$ cat config.mk
export PLATFORM = ihp-sg13g2
export DESIGN_NAME = strobe_decoder
export DESIGN_NICKNAME = d
export VERILOG_FILES = /design/src/rtl/strobe_decoder_pkg.sv /design/src/rtl/strobe_timer.sv /design/src/rtl/strobe_decoder.sv
export SDC_FILE = /design/constraint.sdc
export NUM_CORES = 1
export LEC_CHECK = 0
export BUFFER_PORTS_ARGS = -buffer_cell sg13g2_buf_2
export CORE_MARGIN = 22
export CORE_UTILIZATION = 24
export CTS_BUF_LIST = sg13g2_buf_4
export CTS_CLUSTER_DIAMETER = 60
export DETAILED_ROUTE_END_ITERATION = 16
export PLACE_DENSITY = 0.41
export SLEW_MARGIN = 30
export SYNTH_ARGS = -nofsm -noshare
export SYNTH_HDL_FRONTEND = slang
export SYNTH_SLANG_ARGS = --single-unit
export TNS_END_PERCENT = 50
$ cat constraint.sdc
create_clock -name clk -period 1.1 [get_ports clk]
set_clock_uncertainty 0.05 [all_clocks]
set_input_delay 0.055 -clock clk [delete_from_list [all_inputs] [get_ports clk]]
set_output_delay 0.055 -clock clk [all_outputs]
set_load 0.02 [all_outputs]
$ cat src/rtl/strobe_decoder_pkg.sv
// Shared types and constants for the strobe decoder: FSM state encoding and
// the width of the pulse-length down-counter.
package strobe_decoder_pkg;

    localparam int CNT_W = 8;

    typedef enum logic [1:0] {
        IDLE   = 2'd0,
        STROBE = 2'd1,
        SCAN   = 2'd2
    } state_e;

    // Counter reload value: a strobe of len cycles ends when the count hits 0.
    function automatic logic [CNT_W-1:0] load_value(input int unsigned len);
        return CNT_W'(len - 32'd1);
    endfunction

endpackage

$ cat src/rtl/strobe_timer.sv
// Loadable 8-bit down-counter that times each strobe; tc_o flags a count of 0.
module strobe_timer
    import strobe_decoder_pkg::*;
(
    input  logic             clk,
    input  logic             reset,
    input  logic             load_i,
    input  logic             dec_i,
    input  logic [CNT_W-1:0] load_val_i,
    output logic             tc_o
);

    logic [CNT_W-1:0] cnt_q;
    logic [CNT_W-1:0] cnt_d;

    // Next count: load wins over decrement; the counter parks at zero.
    always_comb begin
        cnt_d = cnt_q;
        if (load_i) begin
            cnt_d = load_val_i;
        end else if (dec_i && (cnt_q != {CNT_W{1'b0}})) begin
            cnt_d = cnt_q - CNT_W'(1);
        end else begin
            cnt_d = cnt_q;
        end
    end

    // Count register with synchronous reset.
    always_ff @(posedge clk) begin
        if (reset) begin
            cnt_q <= {CNT_W{1'b0}};
        end else begin
            cnt_q <= cnt_d;
        end
    end

    assign tc_o = (cnt_q == {CNT_W{1'b0}});

endmodule

$ cat src/rtl/strobe_decoder.sv
// Address decoder with registered active-low one-cold strobes: level decode,
// timed single pulse, and an optional sweep of all outputs (STROBE_DECODER_SCAN_EN).
module strobe_decoder
    import strobe_decoder_pkg::*;
#(
    parameter int ADDR_W    = 2,
    parameter int PULSE_LEN = 1
) (
    input  logic                   clk,
    input  logic                   reset,
    input  logic                   _E,
    input  logic                   mode,
    input  logic                   start,
    input  logic                   scan,
    input  logic [ADDR_W-1:0]      A,
    output logic [2**ADDR_W-1:0]   _Y,
    output logic                   busy,
    output logic                   done
);

    localparam int N = 2**ADDR_W;
    localparam logic [CNT_W-1:0] LOAD_VAL = load_value(PULSE_LEN);

    state_e        state_q;
    logic [N-1:0]  y_q;
    logic          busy_q;
    logic          done_q;

    logic [N-1:0]  sel_cold_s;
    logic          start_go_s;
    logic          tmr_load_s;
    logic          tmr_dec_s;
    logic          tmr_tc_s;

`ifdef STROBE_DECODER_SCAN_EN
    logic [ADDR_W-1:0] scan_idx_q;
    logic [N-1:0]      scan_next_cold_s;
    logic              scan_go_s;
    logic              scan_last_s;
`else
    logic              unused_scan_s;
    assign unused_scan_s = scan;
`endif

    // One-cold decode of the live address and, when scanning, the next index.
    always_comb begin
        sel_cold_s = ~(N'(1) << A);
        start_go_s = mode & ~_E & start;
`ifdef STROBE_DECODER_SCAN_EN
        scan_next_cold_s = ~(N'(1) << (scan_idx_q + ADDR_W'(1)));
        scan_go_s        = mode & ~_E & ~start & scan;
        scan_last_s      = (scan_idx_q == ADDR_W'(N - 1));
`endif
    end

    // Timer control: load on entry (and per scan step), count down while active.
    always_comb begin
        tmr_load_s = 1'b0;
        tmr_dec_s  = 1'b0;
        case (state_q)
            IDLE: begin
`ifdef STROBE_DECODER_SCAN_EN
                tmr_load_s = start_go_s | scan_go_s;
`else
                tmr_load_s = start_go_s;
`endif
            end
            STROBE: begin
                tmr_dec_s = ~_E;
            end
`ifdef STROBE_DECODER_SCAN_EN
            SCAN: begin
                if (!_E && tmr_tc_s && !scan_last_s) begin
                    tmr_load_s = 1'b1;
                end else begin
                    tmr_dec_s = ~_E;
                end
            end
`endif
            default: begin
                tmr_load_s = 1'b0;
                tmr_dec_s  = 1'b0;
            end
        endcase
    end

    strobe_timer u_timer (
        .clk        (clk),
        .reset      (reset),
        .load_i     (tmr_load_s),
        .dec_i      (tmr_dec_s),
        .load_val_i (LOAD_VAL),
        .tc_o       (tmr_tc_s)
    );

    // Control FSM with registered strobe, busy and done outputs.
    always_ff @(posedge clk) begin
        if (reset) begin
            state_q <= IDLE;
            y_q     <= {N{1'b1}};
            busy_q  <= 1'b0;
            done_q  <= 1'b0;
`ifdef STROBE_DECODER_SCAN_EN
            scan_idx_q <= {ADDR_W{1'b0}};
`endif
        end else begin
            done_q <= 1'b0;
            case (state_q)
                IDLE: begin
                    if (!mode) begin
                        y_q <= _E ? {N{1'b1}} : sel_cold_s;
                    end else if (start_go_s) begin
                        state_q <= STROBE;
                        y_q     <= sel_cold_s;
                        busy_q  <= 1'b1;
`ifdef STROBE_DECODER_SCAN_EN
                    end else if (scan_go_s) begin
                        state_q    <= SCAN;
                        y_q        <= ~N'(1);
                        busy_q     <= 1'b1;
                        scan_idx_q <= {ADDR_W{1'b0}};
`endif
                    end else begin
                        y_q <= {N{1'b1}};
                    end
                end
                STROBE: begin
                    if (_E || tmr_tc_s) begin
                        state_q <= IDLE;
                        y_q     <= {N{1'b1}};
                        busy_q  <= 1'b0;
                        done_q  <= ~_E;
                    end else begin
                        state_q <= STROBE;
                    end
                end
`ifdef STROBE_DECODER_SCAN_EN
                SCAN: begin
                    if (_E) begin
                        state_q    <= IDLE;
                        y_q        <= {N{1'b1}};
                        busy_q     <= 1'b0;
                        scan_idx_q <= {ADDR_W{1'b0}};
                    end else if (tmr_tc_s && scan_last_s) begin
                        state_q    <= IDLE;
                        y_q        <= {N{1'b1}};
                        busy_q     <= 1'b0;
                        done_q     <= 1'b1;
                        scan_idx_q <= {ADDR_W{1'b0}};
                    end else if (tmr_tc_s) begin
                        scan_idx_q <= scan_idx_q + ADDR_W'(1);
                        y_q        <= scan_next_cold_s;
                    end else begin
                        state_q <= SCAN;
                    end
                end
`endif
                default: begin
                    state_q <= IDLE;
                    y_q     <= {N{1'b1}};
                    busy_q  <= 1'b0;
                end
            endcase
        end
    end

    assign _Y   = y_q;
    assign busy = busy_q;
    assign done = done_q;

endmodule

==> impl_metrics.py, run 1 <==
metrics = {
    "outcome": {
        "status": "completed",
    },
    "finish": {
        "final_nets": 124,
        "stdcell_count": 115,
        "multiInputGateArea_um2": 593.3,
        "drive_gt1_share_pct": 20.00,
        "area_growth_pct": 25.10,
        "final_cell_mix": "15 x dfrbpq_1, 15 x tiehi, 12 x buf_2, 9 x a21oi_1, 8 x nor2_1",
        "n_antenna_cell": 0,
        "fillCellCount": 371,
        "register_area_um2": 734.8,
    },
    "cts": {
        "clock_latency_ps": 180,
        "holdBufCountCts": 1,
        "post-cts-setup-buffers": 0,
        "cts_buffer_depth": 2,
        "cts-root-buf": "buf_4",
        "cts_tree": "done",
        "cts_sinks": 15,
        "clk_pin_slew_ps": 40,
        "cts_made_buffers": 5,
        "htree_levels": 2,
        "cts_resized": 0,
    },
    "detailed_routing": {
        "ant_nets": 0,
        "drt-initial-drc-count": 29,
        "avgRoutedWirePerCell_um": 20.43,
        "drc": 0,
        "routed_wl_mm": 2.350,
        "dr.pass1.iters": 3,
        "viasPerCell": 5.417,
        "via_count": 623,
    },
    "pwr": {
        "p_sw_uw": 160.9,
        "p_comb_share_pct": 4.5,
        "power.internal_uw": 914.3,
        "total_power_mw": 1.075,
        "ir_drop_mv": 2.951,
        "power_frac_seq_pct": 67.7,
        "sw_frac_of_total_pct": 14.96,
        "pwr_density_cell_nw_per_um2": 632.6,
        "clkPwrFrac_pct": 27.8,
        "leakage_nw": 233.3,
    },
    "worst_hold_path": {
        "hp-start": "A[1]",
        "min_to": "_Y[0]$_SDFFE_PP1P_",
        "hold_class": "input pin to flip-flop",
        "hold-path-cell-count": 3,
    },
    "global_route": {
        "grt_pass1_vias": 649,
        "grt_overflow": 0,
        "grt_pass1_wl_mm": 3.859,
        "grt_usage_pct": 2.638,
        "antenna_found_initial": 0,
        "grt_max_degree": 8,
    },
    "logic_synthesis": {
        "synth.top_cell.area_share_pct": 54.08,
        "synth_top_area_cell": "dfrbpq_1",
        "ys_top_cells_by_area": "dfrbpq_1 54%, a21oi_1 6.0%, nor2_1 4.3%, nor4_2 3.2%, a22oi_1 3.2%",
        "synth_seq_area_share_pct": 54.08,
        "avgSynthCellArea_um2": 17.65,
        "ys_ff_latch": 15,
        "synth.distinct_cells": 27,
        "yosys_warnings": 1,
        "syn_inst": 77,
        "synth_area_um2": 1359,
    },
    "setup_path": {
        "critical_path.startpoint_type": "flip-flop",
        "cp_data_required_time_ps": 1120,
        "rr_startpoint": "u_timer.cnt_q[4]$_SDFFE_PP0P_",
        "cp-startpoint": "u_timer.cnt_q[4]$_SDFFE_PP0P_",
        "reg2reg_to": "u_timer.cnt_q[3]$_SDFFE_PP0P_",
        "worstSetupEndpointType": "flip-flop",
        "arrival_ps": 1050,
        "cp_max_fo": 4,
        "worstSetupPathType": "flip-flop to flip-flop",
        "ff2ff_setup_slack_ps": 70,
        "r2r_cells": 4,
    },
    "floorplanning": {
        "coreArea_um2": 5378,
        "initial_core_util_pct": 25.27,
        "core.rowCount": 19,
        "die_h_um": 119.3,
        "die_w_um": 119.3,
        "nWellTaps": 0,
        "die-area_um2": 14220,
        "ios": 14,
    },
    "sta": {
        "fin_tns_setup_ps": 0,
        "max_freq_ghz": 0.9704,
        "maxSlewViolCount": 0,
        "worst_pin_slew_ps": 218.4,
        "drv_fanout": 0,
        "setup_viol": 0,
        "fin_crit_sh_pct": 93.69,
        "fin_crit_ps": 1031,
        "rsz0062_at_grt": "false",
        "slew_headroom_pct": 91.29,
        "final_hold_viol_count": 0,
    },
    "placement": {
        "dp.cells": 108,
        "hpwl_mm": 1.851,
        "gp_congestion": 0.4878,
        "port_buffers": 12,
    },
    "job": {
        "max_cap_violations": 0,
    },
}
## state kept, by name (all words and copies together) (netlist names)
register       count
_Y                 4
busy               1
done               1
state_q            1
u_timer.cnt_q      8
## critical path, cell delays in order, from the launching register on
cell and delay (ps):
dfrbpq_1 210, nor4_2 220, a21o_2 180, or4_1 100, mux2_1 150
## cell families after synthesis
group                  count (synthesis)  share of synthesized area [%]
AO/OA/AOI/OAI                         19                          13.88
other                                  1                         0.5341
multiplexers                           1                          1.335
flip-flops                            15                          54.08
AND/OR/NAND/NOR                       36                          27.37
buffers and inverters                  4                          1.736
XOR/XNOR                               1                          1.068
## how the worst max path moves through the flow
stage                               endpoint  cells after the start  slack, ps
2_1_floorplan  u_timer.cnt_q[3]$_SDFFE_PP0P_                      4        140
3_3_place_gp   u_timer.cnt_q[3]$_SDFFE_PP0P_                      4         70
3_5_place_dp   u_timer.cnt_q[3]$_SDFFE_PP0P_                      4         80
4_1_cts        u_timer.cnt_q[3]$_SDFFE_PP0P_                      4         60
5_1_grt        u_timer.cnt_q[3]$_SDFFE_PP0P_                      4         20
6_report       u_timer.cnt_q[3]$_SDFFE_PP0P_                      4         70
## per-stage QoR
step | utilization [%] | area, um^2 | hold WS, ps | setup slack, ps
floorplan | - | 1461 | 84.90 | 143.5
global placement | 29.86 | 1606 | 169.8 | 70.79
detailed placement | 29.86 | 1606 | 171.1 | 77.81
CTS | 31.61 | 1700 | 52.81 | 63.43
global route | 31.61 | 1700 | 66.08 | 20.17
finish | 31.61 | 1700 | 61.15 | 69.46
## area by class of cell
class	count	area share, %
Sequential cell	15	43.22
Clock inverter	1	0.3202
Tie cell	15	6.403
Clock buffer	5	4.269
Timing Repair Buffer	19	9.925
Multi-Input combinational cell	57	34.90
Inverter	3	0.9605
## synth_stat cells, drive strengths merged
master / count
nor2b: 3
and3: 1
a21oi: 9
nor4: 4
tiehi: 1
buf: 1
o21ai: 4
nand2: 4
nand3b: 1
mux2: 1
xnor2: 1
inv: 3
or3: 3
nand3: 1
and2: 4
nor3: 3
nor2: 8
a21o: 2
or4: 2
dfrbpq: 15
nand2b: 2
a22oi: 4
## layer usage
| metal | routed length [um] | vias to the layer above | track usage, % |
|---|---|---|---|
| Metal1 | - | 349 | - |
| Metal2 | 1327 | 274 | 6.543 |
| Metal3 | 1023 | 0 | 4.289 |
| Metal4 | 0 | 0 | 0 |
| Metal5 | 0 | - | 0 |
## power groups by stage
| stage | logic (mW) | clock network [mW] | registers [mW] |
|---|---|---|---|
| 2_1_floorplan | 0.0235 | 0 | 0.738 |
| 3_3_place_gp | 0.0458 | 0 | 0.735 |
| 3_5_place_dp | 0.0458 | 0 | 0.736 |
| 4_1_cts | 0.0480 | 0.315 | 0.728 |
| 5_1_grt | 0.0545 | 0.340 | 0.728 |
| 6_report | 0.0479 | 0.299 | 0.728 |
No activity file was read; power rests on OpenSTA's default activity.
==> run 2: changes to the inputs <==
BUFFER_PORTS_ARGS = default   (was -buffer_cell sg13g2_buf_2)
CTS_CLUSTER_SIZE = 6   (was default)
DONT_BUFFER_PORTS = 1   (was default)
PLACE_DENSITY = 0.38   (was 0.41)
==> impl_metrics.py, run 2 (synthesis gave the netlist of run 1 again) <==
metrics = {
    "outcome": {
        "status": "completed",
    },
    "pwr": {
        "pwr_density_cell_nw_per_um2": 646.7,
        "total_power_mw": 1.063,
        "leakage_nw": 238.7,
        "ir_drop_mv": 2.640,
    },
    "floorplanning": {
        "die-area_um2": 14220,
        "coreArea_um2": 5378,
        "ios": 14,
        "die_h_um": 119.3,
        "nWellTaps": 0,
        "die_w_um": 119.3,
        "initial_core_util_pct": 25.27,
        "core.rowCount": 19,
    },
    "placement": {
        "dpl-instance-area_um2": 1490,
        "port_buffers": 0,
        "dp.cells": 95,
        "gp_congestion": 0.4956,
        "hpwl_mm": 1.858,
    },
    "sta": {
        "maxSlewViolCount": 0,
        "slew_headroom_pct": 91.30,
        "fin_crit_sh_pct": 93.24,
        "rsz0062_at_grt": "true",
        "max_freq_ghz": 0.9750,
        "final_hold_viol_count": 0,
        "worst_pin_slew_ps": 218.1,
        "drv_fanout": 0,
        "fin_crit_ps": 1026,
        "setup_viol": 0,
        "fin_tns_setup_ps": 0,
    },
    "cts": {
        "clock_latency_ps": 180,
        "htree_levels": 2,
        "cts_sinks": 15,
        "cts_tree": "done",
        "cts-root-buf": "buf_4",
        "cts_made_buffers": 5,
        "clk_pin_slew_ps": 30,
        "post-cts-setup-buffers": 0,
        "cts_buffer_depth": 2,
    },
    "setup_path": {
        "worstSetupPathType": "flip-flop to flip-flop",
        "cp_data_required_time_ps": 1100,
        "worstSetupEndpointType": "flip-flop",
        "cp_max_fo": 4,
        "slowest_delay_ps": 220,
        "crit_buf_inv": 1,
        "crit_chain": "nor4_2 -> a21o_2 -> buf_1 -> o21ai_1 -> a21oi_1",
        "worst_path_max_delay_cell": "nor4_2",
        "crit_family": "compound AO/OA/AOI/OAI gates",
        "arrival_ps": 1030,
        "critical_path.startpoint_type": "flip-flop",
    },
    "finish": {
        "final_nets": 114,
        "n_antenna_cell": 0,
        "stdcell_count": 105,
        "area_growth_pct": 20.96,
        "fillCellCount": 364,
        "drive_gt1_share_pct": 11.43,
        "largest_reg_flops": 8,
        "regMostFlops": "u_timer.cnt_q",
        "final_cell_mix": "15 x dfrbpq_1, 15 x tiehi, 9 x a21oi_1, 8 x nor2_1",
        "postLayoutCellArea_um2": 1644,
    },
    "worst_hold_path": {
        "hold_class": "input pin to flip-flop",
    },
    "global_route": {
        "grt_pass1_vias": 622,
        "antenna_found_initial": 0,
        "grt_usage_pct": 2.638,
        "grt_overflow": 0,
        "grt_max_degree": 9,
        "grt_pass1_wl_mm": 3.844,
    },
    "detailed_routing": {
        "drt-initial-drc-count": 23,
        "dr.pass1.iters": 4,
        "routed_wl_mm": 2.339,
        "avgRoutedWirePerCell_um": 22.28,
        "drc": 0,
        "via_count": 569,
        "viasPerCell": 5.419,
        "ant_nets": 0,
    },
    "job": {
        "max_cap_violations": 0,
    },
}
==> run 2: layout make-up <==
cell class | instances | area (um^2) | area share (%)
multi-input cells | 57 | 604.2 | 36.75
inverters | 3 | 16.33 | 0.9934
clock buffers | 5 | 72.58 | 4.415
clock inverters | 1 | 5.443 | 0.3311
repair buffers | 9 | 101.6 | 6.181
flip-flops and latches | 15 | 734.8 | 44.70
tie cells | 15 | 108.9 | 6.623
==> run 2: path summary, 6_finish.rpt <==
path	slack (ps)	startpoint	endpoint	cells past startpoint
setup / recovery	70	u_timer.cnt_q[4]$_SDFFE_PP0P_	u_timer.cnt_q[1]$_SDFFE_PP0P_	5
hold / removal	30	_E	busy$_SDFFE_PP0P_	3
setup reg to reg	70	u_timer.cnt_q[4]$_SDFFE_PP0P_	u_timer.cnt_q[1]$_SDFFE_PP0P_	5
hold reg to reg	270	u_timer.cnt_q[7]$_SDFFE_PP0P_	u_timer.cnt_q[7]$_SDFFE_PP0P_	1
==> run 2: repair_timing <==
item	CTS	global route
hold buffers	4	0
gates resized for setup	0	1
setup endpoints to repair	0	2
hold endpoints to repair	9	0
==> run 2: worst register-to-register path: stages (launching register included) <==
cell      delay (ps)
dfrbpq_1         210
nor4_2           220
a21o_2           170
buf_1            100
o21ai_1           70
a21oi_1           80
==> run 2: through the flow <==
step / hold WS [ps] / setup WS [ps] / util, %
after detailed placement: 70.18 / 90.50 / 27.70
after global routing: 52.34 / -8.901 / 30.57
final: 30.09 / 74.32 / 30.57
after floorplan: 84.90 / 143.5 / -
after global placement: 70.09 / 86.78 / 27.70
after CTS: 30.43 / 76.51 / 30.36
==> run 2: layer usage <==
layer	GRT usage (%)	wire length, um
Metal2	6.341	1281
Metal3	4.442	1057
Metal4	0	0
Metal5	0	0
==> run 2: power breakdown <==
group,switching (mW),internal (mW)
Sequential,0.00605,0.726
Combinational,0.0213,0.0169
Clock,0.124,0.169
Total,0.151,0.912
